===== src/rtl/output_display_pkg.sv =====
// Shared types and constants for the output-register display: FSM states,
// 7-segment patterns (bit 6 = g ... bit 0 = a) and the default scan divider.
package output_display_pkg;

   typedef enum logic [1:0] {
      ST_IDLE    = 2'd0,
      ST_CONVERT = 2'd1,
      ST_COMMIT  = 2'd2
   } state_e;

   localparam int BCD_DIGITS      = 3;
   localparam int REFRESH_DIV_DEF = 1024;

   localparam logic [6:0] SEG_0     = 7'h3F;
   localparam logic [6:0] SEG_1     = 7'h06;
   localparam logic [6:0] SEG_2     = 7'h5B;
   localparam logic [6:0] SEG_3     = 7'h4F;
   localparam logic [6:0] SEG_4     = 7'h66;
   localparam logic [6:0] SEG_5     = 7'h6D;
   localparam logic [6:0] SEG_6     = 7'h7D;
   localparam logic [6:0] SEG_7     = 7'h07;
   localparam logic [6:0] SEG_8     = 7'h7F;
   localparam logic [6:0] SEG_9     = 7'h6F;
   localparam logic [6:0] SEG_BLANK = 7'h00;
   localparam logic [6:0] SEG_MINUS = 7'h40;

endpackage


===== src/rtl/output_display_seg7_encode.sv =====
// Combinational BCD-digit to 7-segment encoder with a blanking override.
module seg7_encode
   import output_display_pkg::*;
(
   input  logic [3:0] bcd_i,
   input  logic       blank_i,
   output logic [6:0] seg_o
);

   // Pattern lookup; codes above 9 render blank.
   always_comb begin
      seg_o = SEG_BLANK;
      if (blank_i) begin
         seg_o = SEG_BLANK;
      end else begin
         case (bcd_i)
            4'd0:    seg_o = SEG_0;
            4'd1:    seg_o = SEG_1;
            4'd2:    seg_o = SEG_2;
            4'd3:    seg_o = SEG_3;
            4'd4:    seg_o = SEG_4;
            4'd5:    seg_o = SEG_5;
            4'd6:    seg_o = SEG_6;
            4'd7:    seg_o = SEG_7;
            4'd8:    seg_o = SEG_8;
            4'd9:    seg_o = SEG_9;
            default: seg_o = SEG_BLANK;
         endcase
      end
   end

endmodule


===== src/rtl/output_display.sv =====
// Output-register display: captures CPU loads, converts them to sign + BCD with a
// serial double-dabble, and scans the digits onto a multiplexed 7-segment display.
module output_display
   import output_display_pkg::*;
#(
   parameter int WIDTH       = 8,
   parameter int DIGITS      = 4,
   parameter int REFRESH_DIV = REFRESH_DIV_DEF
) (
   input  logic              mclk,
   input  logic              i_rst_n,
   input  logic              mclk_en,
   input  logic              i_load_enable,
   input  logic [WIDTH-1:0]  i_load_data,
   input  logic              i_signed_mode,
   output logic [6:0]        o_seg,
   output logic [DIGITS-1:0] o_dig_sel,
   output logic              o_busy
);

   localparam int BCD_W  = 4 * BCD_DIGITS;
   localparam int SR_W   = BCD_W + WIDTH;
   localparam int CNT_W  = $clog2(WIDTH + 1);
   localparam int SCAN_W = (REFRESH_DIV > 1) ? $clog2(REFRESH_DIV) : 1;

   state_e            state_q;
   logic              pend_q;
   logic [WIDTH-1:0]  slot_data_q;
   logic              slot_signed_q;
   logic [SR_W-1:0]   shift_q, shift_d;
   logic [CNT_W-1:0]  bit_cnt_q;
   logic              conv_neg_q;
   logic              busy_q;
   logic [BCD_W-1:0]  disp_bcd_q, disp_bcd_d;
   logic              disp_neg_q, disp_neg_d;
   logic [SCAN_W-1:0] scan_cnt_q;
   logic              scan_wrap_s;
   logic [DIGITS-1:0] dig_sel_q, dig_sel_d;
   logic [6:0]        seg_q, seg_d, enc_seg_s;
   logic [3:0]        sel_idx_s, cur_bcd_s;
   logic              cur_blank_s, cur_sign_s;
   logic              load_acc_s, slot_neg_s;
   logic [WIDTH-1:0]  mag_s;
   logic              hund_zero_s, tens_zero_s;

   assign load_acc_s = mclk_en & i_load_enable;
   assign slot_neg_s = slot_signed_q & slot_data_q[WIDTH-1];
   // Unsigned reinterpretation of the negation makes the most negative value its own magnitude.
   assign mag_s      = slot_neg_s ? (~slot_data_q + WIDTH'(1)) : slot_data_q;

   // One double-dabble step: add 3 to every BCD digit >= 5, then shift left.
   always_comb begin
      shift_d = shift_q;
      for (int k = 0; k < BCD_DIGITS; k++) begin
         if (shift_d[WIDTH + 4*k +: 4] >= 4'd5) begin
            shift_d[WIDTH + 4*k +: 4] = shift_d[WIDTH + 4*k +: 4] + 4'd3;
         end else begin
            shift_d[WIDTH + 4*k +: 4] = shift_d[WIDTH + 4*k +: 4];
         end
      end
      shift_d = {shift_d[SR_W-2:0], 1'b0};
   end

   assign disp_bcd_d = (state_q == ST_COMMIT) ? shift_q[SR_W-1:WIDTH] : disp_bcd_q;
   assign disp_neg_d = (state_q == ST_COMMIT) ? conv_neg_q : disp_neg_q;

   // Pending slot, conversion FSM and display registers.
   always_ff @(posedge mclk or negedge i_rst_n) begin
      if (!i_rst_n) begin
         state_q       <= ST_IDLE;
         pend_q        <= 1'b0;
         slot_data_q   <= '0;
         slot_signed_q <= 1'b0;
         shift_q       <= '0;
         bit_cnt_q     <= '0;
         conv_neg_q    <= 1'b0;
         busy_q        <= 1'b0;
         disp_bcd_q    <= '0;
         disp_neg_q    <= 1'b0;
      end else begin
         if (load_acc_s) begin
            pend_q        <= 1'b1;
            slot_data_q   <= i_load_data;
            slot_signed_q <= i_signed_mode;
         end else if ((state_q == ST_IDLE) && pend_q) begin
            pend_q <= 1'b0;
         end
         case (state_q)
            ST_IDLE: begin
               if (pend_q) begin
                  state_q    <= ST_CONVERT;
                  shift_q    <= {{BCD_W{1'b0}}, mag_s};
                  conv_neg_q <= slot_neg_s;
                  bit_cnt_q  <= '0;
                  busy_q     <= 1'b1;
               end
            end
            ST_CONVERT: begin
               shift_q   <= shift_d;
               bit_cnt_q <= bit_cnt_q + CNT_W'(1);
               if (bit_cnt_q == CNT_W'(WIDTH - 1)) begin
                  state_q <= ST_COMMIT;
               end
            end
            ST_COMMIT: begin
               state_q <= ST_IDLE;
               busy_q  <= 1'b0;
            end
            default: begin
               state_q <= ST_IDLE;
               busy_q  <= 1'b0;
            end
         endcase
         disp_bcd_q <= disp_bcd_d;
         disp_neg_q <= disp_neg_d;
      end
   end

   assign scan_wrap_s = (scan_cnt_q == SCAN_W'(REFRESH_DIV - 1));
   assign dig_sel_d   = scan_wrap_s ? {dig_sel_q[DIGITS-2:0], dig_sel_q[DIGITS-1]} : dig_sel_q;
   assign hund_zero_s = (disp_bcd_d[11:8] == 4'd0);
   assign tens_zero_s = (disp_bcd_d[7:4] == 4'd0);

   // Pick the digit for the next selected position, from next-state values so o_seg tracks o_dig_sel.
   always_comb begin
      sel_idx_s   = 4'd0;
      cur_bcd_s   = 4'd0;
      cur_blank_s = 1'b1;
      cur_sign_s  = 1'b0;
      for (int i = 0; i < DIGITS; i++) begin
         if (dig_sel_d[i]) begin
            sel_idx_s = 4'(i);
         end else begin
            sel_idx_s = sel_idx_s;
         end
      end
      if (sel_idx_s == 4'(DIGITS - 1)) begin
         cur_sign_s = 1'b1;
      end else begin
         case (sel_idx_s)
            4'd0: begin
               cur_bcd_s   = disp_bcd_d[3:0];
               cur_blank_s = 1'b0;
            end
            4'd1: begin
               cur_bcd_s   = disp_bcd_d[7:4];
               cur_blank_s = hund_zero_s & tens_zero_s;
            end
            4'd2: begin
               cur_bcd_s   = disp_bcd_d[11:8];
               cur_blank_s = hund_zero_s;
            end
            default: begin
               cur_bcd_s   = 4'd0;
               cur_blank_s = 1'b1;
            end
         endcase
      end
   end

   seg7_encode u_seg7_encode (
      .bcd_i   (cur_bcd_s),
      .blank_i (cur_blank_s),
      .seg_o   (enc_seg_s)
   );

   assign seg_d = cur_sign_s ? (disp_neg_d ? SEG_MINUS : SEG_BLANK) : enc_seg_s;

   // Digit scan counter and registered display outputs.
   always_ff @(posedge mclk or negedge i_rst_n) begin
      if (!i_rst_n) begin
         scan_cnt_q <= '0;
         dig_sel_q  <= {{(DIGITS-1){1'b0}}, 1'b1};
         seg_q      <= SEG_0;
      end else begin
         scan_cnt_q <= scan_wrap_s ? '0 : scan_cnt_q + SCAN_W'(1);
         dig_sel_q  <= dig_sel_d;
         seg_q      <= seg_d;
      end
   end

   assign o_seg     = seg_q;
   assign o_dig_sel = dig_sel_q;
   assign o_busy    = busy_q;

endmodule


===== config.mk =====
export PLATFORM = ihp-sg13g2
export DESIGN_NAME = output_display
export DESIGN_NICKNAME = d
export VERILOG_FILES = /design/src/rtl/output_display_pkg.sv /design/src/rtl/output_display_seg7_encode.sv /design/src/rtl/output_display.sv
export SDC_FILE = /design/constraint.sdc
export NUM_CORES = 1
export LEC_CHECK = 0
export ABC_AREA = 1
export BUFFER_PORTS_ARGS = -buffer_cell sg13g2_buf_2
export CELL_PAD_IN_SITES_DETAIL_PLACEMENT = 0
export CELL_PAD_IN_SITES_GLOBAL_PLACEMENT = 1
export CORE_MARGIN = 22
export CORE_UTILIZATION = 51
export CTS_CLUSTER_DIAMETER = 150
export DETAILED_ROUTE_END_ITERATION = 7
export PLACE_DENSITY_LB_ADDON = 0.1
export SLEW_MARGIN = 15
export SYNTH_ARGS = -nofsm -noshare
export SYNTH_HDL_FRONTEND = slang
export SYNTH_SLANG_ARGS = --single-unit

===== constraint.sdc =====
create_clock -name mclk -period 5.4 [get_ports mclk]
set_input_delay 0.27 -clock mclk [delete_from_list [all_inputs] [get_ports mclk]]
set_output_delay 0.27 -clock mclk [all_outputs]
set_load 0.05 [all_outputs]

==> metrics.cfg, run 1 <==
[run]
max_cap_viol_count=0

[placed_design]
dp_hpwl_um=6640
place_ws_ns=3.41
gp_congestion=0.492
numPortBuffers=24

[pwr]
ir_worst_vdd_mv=3.21
power_leakage_nw=328
finalPower_mw=1.81
p_per_area_mw_per_mm2=268

[sta]
fmax_mhz=502
finClkSkew_ns=0.00402
drv_slew=0
final-setup-viol-count=0
fin_crit_sh=0.369
fin_ws_ns=3.41
worst_pin_slew_ns=0.352
relSlewSlack=0.860
setup_tns_ns=0
drv_fanout=1
rsz0062_at_grt=false
hold_viol_final=0
period_minus_slack_ns=1.99

[final_layout]
drive_gt1_frac=0.124
final_nets=434
area_growth_pct=12.3
antenna_cells=0

[drt]
wl_um=8750
wl_per_cell_um=20.5
drc=0
viasPerCell=5.76
vias=2460
dr.pass1.iters=4
first_iter_violations=94
detail-route-antenna-nets=0

[worst_hold_path]
hold_path_class=in -> reg

[synth]
ys_types=25
ys.flop_type=dfrbpq_1
ys_ff_latch=72
yosys_warnings=1
syn_inst=366
avgSynthCellArea_um2=16.4
synth_area_mm2=0.00602
synth_fp_nets=379
seq_area_frac_synth=0.586

[floorplan]
row_count=28
core_mm2=0.0115
dieWidth_um=153
dieArea_mm2=0.0233
nWellTaps=0
io_pins=25
fp.dieH_um=153
start_util=0.524

[global_routing]
grt_overflow=0
grt_max_degree=17
grt_pass1_vias=2582
antenna_found_initial=0
track_usage=0.0558
grt_pass1_wl_um=14800

[setup_path]
critPathLaunchType=flop
cp-end-kind=flop
cp_data_arrival_time_ns=2.20
crit_type=reg -> reg
cp_max_fo=8
worstPathRequired_ns=5.61

[clocking]
cts_tree=done
cts_resized=0
clock_latency_ns=0.33
path_clk_slew_ns=0.03
ctsHoldBuffers=0
cts_made_buffers=17
cts_root_buffer=buf_4
cts_buffer_depth=2
h-tree-depth=4
cts.sinks=72
post-cts-setup-buffer-count=0

[status]
violations=max-fanout violations
status=complete, but fails checks

==> final timing paths <==
path / end / cells past startpoint / start / slack [ns]
setup / recovery: o_seg[6] / 14 / scan_cnt_q[0] / 3.41
hold / removal: slot_data_q[2] / 3 / i_load_data[2] / 0.11
setup reg to reg: o_seg[6] / 14 / scan_cnt_q[0] / 3.41
hold reg to reg: state_q[1] / 1 / bit_cnt_q[3] / 0.28
max in group asynchronous: o_seg[5] / 4 / i_rst_n / 4.52
min in group asynchronous: shift_q[17] / 1 / i_rst_n / 0.15
==> per-layer routing <==
metal   up-vias  wire (µm)  track usage
Metal5        -          0            0
Metal4        0         94            0
Metal1     1366          -            -
Metal3       22       4230       0.0963
Metal2     1072       4430        0.131
==> placed cells by master (no fill, tap or decap), drive strengths merged, types with 3 or more instances in the layout <==
| cell | Yosys | layout |
|---|---|---|
| a21oi | 27 | 27 |
| a22oi | 3 | 3 |
| buf | 7 | 60 |
| dfrbpq | 72 | 72 |
| inv | 53 | 61 |
| mux2 | 5 | 5 |
| nand2 | 61 | 61 |
| nand2b | 3 | 3 |
| nand3 | 26 | 26 |
| nor2 | 33 | 33 |
| nor2b | 4 | 4 |
| nor3 | 3 | 3 |
| o21ai | 48 | 48 |
| xnor2 | 12 | 12 |
| xor2 | 3 | 3 |
==> power breakdown <==
| part | internal [mW] | switching (mW) |
|---|---|---|
| logic | 0.147 | 0.292 |
| clock network | 0.227 | 0.141 |
| registers | 0.957 | 0.0449 |
==> cell families (layout without fill, tap and decap cells) <==
kind of cell | count (synthesis) | in the layout | share of synthesized area
compound gates | 79 | 79 | 0.123
xor+xnor | 15 | 15 | 0.0362
buf+inv | 60 | 121 | 0.0564
flops | 72 | 72 | 0.586
mux | 5 | 5 | 0.0151
simple gates | 135 | 135 | 0.183
==> sequential cells by signal, summed over array words and instances, names as in the netlist <==
register	flops
shift_q	20
disp_bcd_q	12
scan_cnt_q	10
slot_data_q	8
o_seg	7
bit_cnt_q	4
o_dig_sel	4
state_q	2
conv_neg_q	1
disp_neg_q	1
o_busy	1
pend_q	1
slot_signed_q	1
==> metrics by stage <==
stage,hold WS [ns],utilization,instance area (µm²),cells
after floorplan,0.253,-,6020,366
after global placement,0.268,0.551,6320,402
after detailed placement,0.265,0.551,6320,402
after CTS,0.0966,0.588,6760,427
after global routing,0.0804,0.588,6760,427
final,0.115,0.588,6760,427
==> critical path: stages, from the launching register on <==
cell and delay, ns:
dfrbpq_1 0.21, nand2_2 0.09, nor3_2 0.16, nand4_1 0.23, nor3_1 0.27, nand3_1 0.15
nand2_2 0.10, nor2_2 0.09, and2_1 0.09, nand2_1 0.04, nand3_1 0.15, inv_1 0.11
nor2_1 0.06, a21oi_1 0.07, nand2_1 0.05
==> cells in the mapped netlist (3+ instances only) <==
cell | instances | area, µm²
a21oi_1 | 25 | 227
a22oi_1 | 3 | 32.5
buf_1 | 7 | 50.8
dfrbpq_1 | 72 | 3530
inv_1 | 53 | 288
mux2_1 | 5 | 90.7
nand2_1 | 56 | 406
nand2_2 | 5 | 54.4
nand2b_1 | 3 | 27.2
nand3_1 | 26 | 236
nor2_1 | 30 | 218
nor2_2 | 3 | 32.7
nor2b_1 | 3 | 27.2
o21ai_1 | 48 | 435
xnor2_1 | 12 | 174
xor2_1 | 3 | 43.5
==> area by class of cell <==
| cell class | instances | area [µm²] |
|---|---|---|
| Clock buffer | 17 | 392 |
| Multi-Input combinational cell | 234 | 2150 |
| Sequential cell | 72 | 3530 |
| Inverter | 53 | 288 |
| Timing Repair Buffer | 43 | 356 |
| Clock inverter | 8 | 43.5 |
| Fill cell | 626 | 4720 |
(Power assumes the default switching activity.)
==> run 2: changes to the inputs <==
- ABC_AREA: 1 -> 0
- CORE_UTILIZATION: 51 -> 49
- clock period: 5.4 -> 2 ns (I/O delays scaled with it)
==> run 2 against run 1 <==
Against the previous run: the run still ends with max-fanout violations unresolved; sequential cell count unchanged; sequential share of layout area decreased by 3.1 points; global-route usage increased by 0.077 points; sequential power increased to 2.7 times the previous value; register-to-register slack got worse by 3.2 ns; cell count decreased by 1.9%; worst setup slack got worse by 3.2 ns; critical path type unchanged; largest power group unchanged; highest routed layer unchanged.
==> metrics.cfg, run 2 <==
[status]
status=complete, but fails checks
violations=max-fanout violations

[final_layout]
largest_reg_flops=20  ; unchanged
antenna_cells=0  ; unchanged
layout_commonest_cell=dfrbpq_1
top_regs=shift_q x20, disp_bcd_q x12, scan_cnt_q x10
drive_gt1_frac=0.110  ; -0.0143
area_growth_pct=14.5
fin_area_mm2=0.00719  ; +6.4%
final_cell_mix=72 x dfrbpq_1, 36 x inv_1, 33 x nand2_1, 33 x o21ai_1, 29 x buf_1
largest_register=shift_q
final_nets=426  ; -1.8%
final_cells=419  ; -1.9%

[floorplan]
core_mm2=0.0124  ; +7.7%
nWellTaps=0  ; unchanged
dieWidth_um=157  ; +3.0%
fp.dieH_um=157  ; +3.0%
row_count=29  ; +3.6%
dieArea_mm2=0.0247  ; +6.1%
io_pins=25  ; unchanged
start_util=0.508  ; -0.0163

[run]
max_cap_viol_count=0  ; unchanged

[synth]
avgSynthCellArea_um2=18.4  ; +12%
yosys_warnings=1  ; unchanged
ys_ff_latch=72  ; unchanged
synth_common_cells=72 x dfrbpq_1, 33 x nand2_1, 33 x o21ai_1, 28 x inv_1, 26 x mux2_1
synth.area.top_cells=dfrbpq_1 56%, mux2_1 7.5%, o21ai_1 4.8%
ys.flop_type=dfrbpq_1
synth_area_mm2=0.00628  ; +4.3%
synth_top_cell_area_share=0.562  ; -0.0244
yosysMostFrequentCell=dfrbpq_1
ys_types=29  ; +16%
seq_area_frac_synth=0.562  ; -0.0244
synth_fp_nets=355  ; -6.3%
yosysTopAreaCell=dfrbpq_1
syn_inst=342  ; -6.6%

[sta]
rsz0062_at_grt=false
fmax_mhz=555  ; +10%
setup_tns_ns=0  ; unchanged
hold_viol_final=0  ; unchanged
fin_ws_ns=0.197  ; -3.21 ns
period_minus_slack_ns=1.80  ; -0.188 ns
drv_slew=0  ; unchanged
relSlewSlack=0.838  ; -0.0216
final-setup-viol-count=0  ; unchanged
fin_crit_sh=0.902  ; +0.533
worst_pin_slew_ns=0.406  ; +0.0541 ns
drv_fanout=1  ; unchanged
finClkSkew_ns=0.00721  ; +0.00319 ns

[global_routing]
grtUsagemetal2=0.146  ; +0.0155
grt_max_degree=17  ; unchanged
grtUsagemetal4=0  ; unchanged
grt_pass1_wl_um=15700  ; +6.1%
grt_use_metal3=0.0873  ; -0.00897
track_usage=0.0566  ; +0.000774
antenna_found_initial=0  ; unchanged
grt_pass1_vias=2627  ; +1.7%
grt_busiest_layer=Metal2
grt_overflow=0  ; unchanged

[placed_design]
numPortBuffers=24  ; unchanged
gp_congestion=0.494  ; +0.41%
dpl-instance-area_mm2=0.00659  ; +4.2%
dp_hpwl_um=6870  ; +3.5%
dp.cells=384  ; -4.5%
place_ws_ns=0.233  ; -3.17 ns

[setup_path]
crit_buf_inv=1  ; unchanged
crit_type=reg -> reg
worstPathRequired_ns=2.20  ; -3.41 ns
critical-path-top-delay-family=simple AND/OR/NAND/NOR gates
max_stage_delay_ns=0.36  ; +0.09 ns
cp_common_cell=a221oi_1
critPathLaunchType=flop
cp_data_arrival_time_ns=2.01  ; -0.19 ns
slowest_stage=nor4_1
cp_max_fo=6  ; -2
cp-startpoint=scan_cnt_q[4]
cp_cell_sequence=nand3_1, nor4_1, a221oi_1, a221oi_1, buf_1, nand2b_1, mux2_1, o21ai_1
cp-end-kind=flop
timing.rr.start=scan_cnt_q[4]

[pwr]
p_per_area_mw_per_mm2=678  ; +150%
power_leakage_nw=363  ; +11%
ir_worst_vdd_mv=5.60  ; +74%

[worst_hold_path]
min_from=mclk_en
hold_path_class=in -> reg

[clocking]
cts_buffer_depth=2  ; unchanged
cts.sinks=72  ; unchanged
cts_made_buffers=17  ; unchanged
post-cts-setup-buffer-count=0  ; unchanged
ctsHoldBuffers=10  ; +10
path_clk_slew_ns=0.03  ; about the same
cts_tree=done
cts_root_buffer=buf_4
cts_resized=0  ; unchanged
h-tree-depth=4  ; unchanged
clock_latency_ns=0.33  ; about the same

[drt]
dr.pass1.iters=4  ; unchanged
detail-route-antenna-nets=0  ; unchanged
vias=2503  ; +1.7%
viasPerCell=5.97  ; +3.7%
first_iter_violations=69  ; -27%
wl_um=9400  ; +7.4%
drc=0  ; unchanged
wl_per_cell_um=22.4  ; +9.5%

==> run 2: cell types whose count changed after synthesis, moves of 6 or more <==
cell / delta
inv_1: -25
nand2_1: -23
mux2_1: +21
a21oi_1: -18
o21ai_1: -15
nand3_1: -11
nor2_1: -10
a221oi_1: +7
nor2b_1: +7
nor3_1: +7
xor2_1: +7
a21o_1: +6
nand2b_1: +6
==> run 2: final timing paths <==
check	to	slack [ns]	cells after the start
min in group asynchronous	state_q[0]	0.36	2
worst max-delay path	o_seg[3]	0.20	8
max in group asynchronous	o_dig_sel[0]	1.02	5
worst max register to register	o_seg[3]	0.20	8
worst min-delay path	slot_signed_q	0.05	3
worst min register to register	conv_neg_q	0.29	2
==> run 2: cell type report <==
| type | instances | area, µm² |
|---|---|---|
| Inverter | 28 | 152 |
| Sequential cell | 72 | 3530 |
| Multi-Input combinational cell | 228 | 2450 |
| Clock inverter | 8 | 43.5 |
| Clock buffer | 17 | 392 |
| Timing Repair Buffer | 66 | 619 |
| Fill cell | 671 | 5180 |
==> run 2: per-layer routing <==
| metal | vias up | wire (µm) |
|---|---|---|
| Metal1 | 1371 | - |
| Metal2 | 1116 | 5250 |
| Metal3 | 16 | 4110 |
| Metal4 | 0 | 53 |
| Metal5 | - | 0 |
==> run 2: per-stage QoR <==
| stage | hold WS (ns) | util | total power [mW] |
|---|---|---|---|
| floorplan | 0.197 | - | 3.58 |
| global placement | 0.279 | 0.533 | 3.88 |
| detailed placement | 0.282 | 0.533 | 3.89 |
| CTS | 0.0417 | 0.581 | 4.91 |
| global route | 0.0437 | 0.581 | 5.14 |
| finish | 0.0504 | 0.581 | 4.87 |
==> run 2: where the power goes <==
| part | internal (mW) | total, mW | switching [mW] |
|---|---|---|---|
| clock | 0.614 | 0.997 | 0.383 |
| combinational | 0.502 | 1.15 | 0.649 |
| sequential | 2.54 | 2.72 | 0.180 |
| total | 3.66 | 4.87 | 1.21 |
==> run 2: worst min-delay path: cells and delay by family <==
kind,cells,cell delay [ns]
buffers and inverters,1,0.06
AND/OR/NAND/NOR,1,0.06
multiplexers,1,0.10
==> run 2: cells by family (layout without fill, tap and decap cells) <==
kind of cell / Yosys count / in the layout / synth area share
multiplexers: 27 / 27 / 0.0783
buffers and inverters: 42 / 119 / 0.0474
flip-flops: 72 / 72 / 0.562
XOR/XNOR: 22 / 22 / 0.0509
AND/OR/NAND/NOR: 117 / 117 / 0.159
AO/OA/AOI/OAI: 62 / 62 / 0.102
==> run 3: changes to the inputs <==
- RECOVER_POWER: not set -> 25
- SKIP_LAST_GASP: not set -> 1
==> run 3 against run 2 <==
Against the previous run: the run still ends with max-fanout violations unresolved; critical endpoint unchanged; maximum frequency is the same; sequential share of layout area is essentially flat; clock skew about the same; clock power is essentially flat.
==> metrics.cfg, run 3 (synthesized netlist as in run 2, its figures left out) <==
[global_routing]
antenna_found_initial=0  ; unchanged
grt_pass1_wl_um=15700  ; unchanged
grt_pass1_vias=2627  ; unchanged
track_usage=0.0566  ; unchanged
grt_max_degree=17  ; unchanged
grt_overflow=0  ; unchanged

[sta]
drv_fanout=1  ; unchanged
rsz0062_at_grt=false
worst_pin_slew_ns=0.406  ; unchanged
hold_viol_final=0  ; unchanged
fin_crit_sh=0.902  ; about the same
fmax_mhz=555  ; unchanged
setup_tns_ns=0  ; unchanged
finClkSkew_ns=0.00691  ; -0.000302 ns
final-setup-viol-count=0  ; unchanged
whs_ns=0.0501  ; -0.000281 ns
relSlewSlack=0.838  ; unchanged
drv_slew=0  ; unchanged
period_minus_slack_ns=1.80  ; +0.00000100 ns

[status]
status=complete, but fails checks
violations=max-fanout violations

[pwr]
p_int_mw=3.66  ; about the same
p_switching_mw=1.22  ; +0.19%
ir_worst_vdd_mv=5.60  ; about the same
clkPwrFrac=0.205  ; about the same
p_per_area_mw_per_mm2=679  ; +0.13%
p_seq_frac=0.559  ; about the same
power_leakage_nw=363  ; about the same
swShare=0.249  ; +0.000401
pwr-share-comb=0.237  ; about the same

[drt]
detail-route-antenna-nets=0  ; unchanged
first_iter_violations=65  ; -5.8%
wl_per_cell_um=22.5  ; +0.28%
drc=0  ; unchanged
viasPerCell=5.98  ; about the same
vias=2505  ; +0.080%
wl_um=9430  ; +0.28%
dr.pass1.iters=4  ; unchanged

[clocking]
post-cts-setup-buffer-count=0  ; unchanged
clock_latency_ns=0.33  ; about the same
h-tree-depth=4  ; unchanged
cts_root_buffer=buf_4
path_clk_slew_ns=0.03  ; about the same
ctsHoldBuffers=10  ; unchanged
cts_made_buffers=17  ; unchanged
cts_buffer_depth=2  ; unchanged
cts_resized=0  ; unchanged
cts.sinks=72  ; unchanged
cts_tree=done

[worst_hold_path]
min_from=mclk_en
min_to=slot_signed_q
hold_depth=3  ; unchanged
hold_path_class=in -> reg

[floorplan]
dieArea_mm2=0.0247  ; unchanged
fp.dieH_um=157  ; unchanged
core_mm2=0.0124  ; unchanged
start_util=0.508  ; unchanged
io_pins=25  ; unchanged
nWellTaps=0  ; unchanged
dieWidth_um=157  ; unchanged
row_count=29  ; unchanged

[placed_design]
numPortBuffers=24  ; unchanged
gp_congestion=0.494  ; unchanged
dp_hpwl_um=6870  ; unchanged

[run]
max_cap_viol_count=0  ; unchanged

[setup_path]
critPathLaunchType=flop
cp_cell_sequence=nand3_1, nor4_1, a221oi_1, a221oi_1, buf_1, nand2b_1, mux2_1, o21ai_1
ff2ff_setup_slack_ns=0.20  ; about the same
max_stage_delay_ns=0.36  ; about the same
cp-end-kind=flop
cp_max_fo=6  ; unchanged
crit_type=reg -> reg
cp_common_cell=a221oi_1
reg2reg_depth=8  ; unchanged
worstPathRequired_ns=2.20  ; about the same
cp_data_arrival_time_ns=2.01  ; about the same
timing.rr.start=scan_cnt_q[4]
slowest_stage=nor4_1
r2r-end=o_seg[3]

[final_layout]
drive_gt1_frac=0.100  ; -0.00955
top_regs=shift_q x20, disp_bcd_q x12, scan_cnt_q x10
final_util=0.581  ; -0.000587
final_nets=426  ; unchanged
area_growth_pct=14.4
layout_commonest_cell=dfrbpq_1
largest_reg_flops=20  ; unchanged
num-fill-cells=670  ; -0.15%
largest_register=shift_q
antenna_cells=0  ; unchanged
final_cell_mix=72 x dfrbpq_1, 36 x inv_1, 33 x nand2_1, 33 x o21ai_1, 33 x buf_1

[run 3: cell count changes in the layout (fill, tap and decap cells not counted)]
cell   delta
buf_1     +4
buf_2     -4
[run 3: per-stage QoR]
stage / total power, mW / setup slack [ns] / instances / area [µm²]
after floorplan: 3.58 / 0.458 / 342 / 6280
after global placement: 3.88 / 0.272 / 384 / 6590
after detailed placement: 3.89 / 0.233 / 384 / 6590
after CTS: 4.91 / 0.183 / 419 / 7190
after global routing: 5.14 / 0.0335 / 419 / 7180
final: 4.87 / 0.197 / 419 / 7180
[run 3: power by group through the flow]
stage | logic, mW | clock network (mW) | registers, mW
6_report | 1.15 | 0.998 | 2.72
2_1_floorplan | 0.878 | 0 | 2.71
3_5_place_dp | 1.14 | 0 | 2.74
4_1_cts | 1.17 | 1.02 | 2.72
5_1_grt | 1.29 | 1.09 | 2.76
3_3_place_gp | 1.14 | 0 | 2.74
[run 3: per-layer routing]
| metal | part of all wire | wire length, µm | global-route usage | up-vias |
|---|---|---|---|---|
| Metal5 | 0 | 0 | 0 | - |
| Metal4 | 0.0062 | 58 | 0 | 0 |
| Metal3 | 0.43 | 4090 | 0.0873 | 18 |
| Metal2 | 0.56 | 5280 | 0.146 | 1115 |
| Metal1 | - | - | - | 1372 |
[run 3: layout make-up]
| type | instances | area, µm² | area share |
|---|---|---|---|
| clock inverter | 8 | 43.5 | 0.00607 |
| clock buffer | 17 | 392 | 0.0546 |
| sequential | 72 | 3530 | 0.491 |
| multi-input combinational | 228 | 2450 | 0.342 |
| timing repair buffer | 66 | 611 | 0.0852 |
| inverter | 28 | 152 | 0.0212 |
[run 3: how the worst max path moves through the flow]
stage,start,depth (start not counted),slack [ns],endpoint
final,scan_cnt_q[4],8,0.20,o_seg[3]
after global routing,scan_cnt_q[4],8,0.03,o_seg[3]
after CTS,state_q[1],8,0.18,o_seg[3]
after detailed placement,scan_cnt_q[4],8,0.23,o_seg[3]
after global placement,scan_cnt_q[4],8,0.27,o_seg[3]
after floorplan,scan_cnt_q[0],10,0.46,o_seg[4]
[run 3: critical path: cells and delay by family (launching register included)]
kind / cells / cell delay [ns]
flip-flops: 1 / 0.23
AND/OR/NAND/NOR: 3 / 0.58
AO/OA/AOI/OAI: 3 / 0.53
buffers and inverters: 1 / 0.19
multiplexers: 1 / 0.14
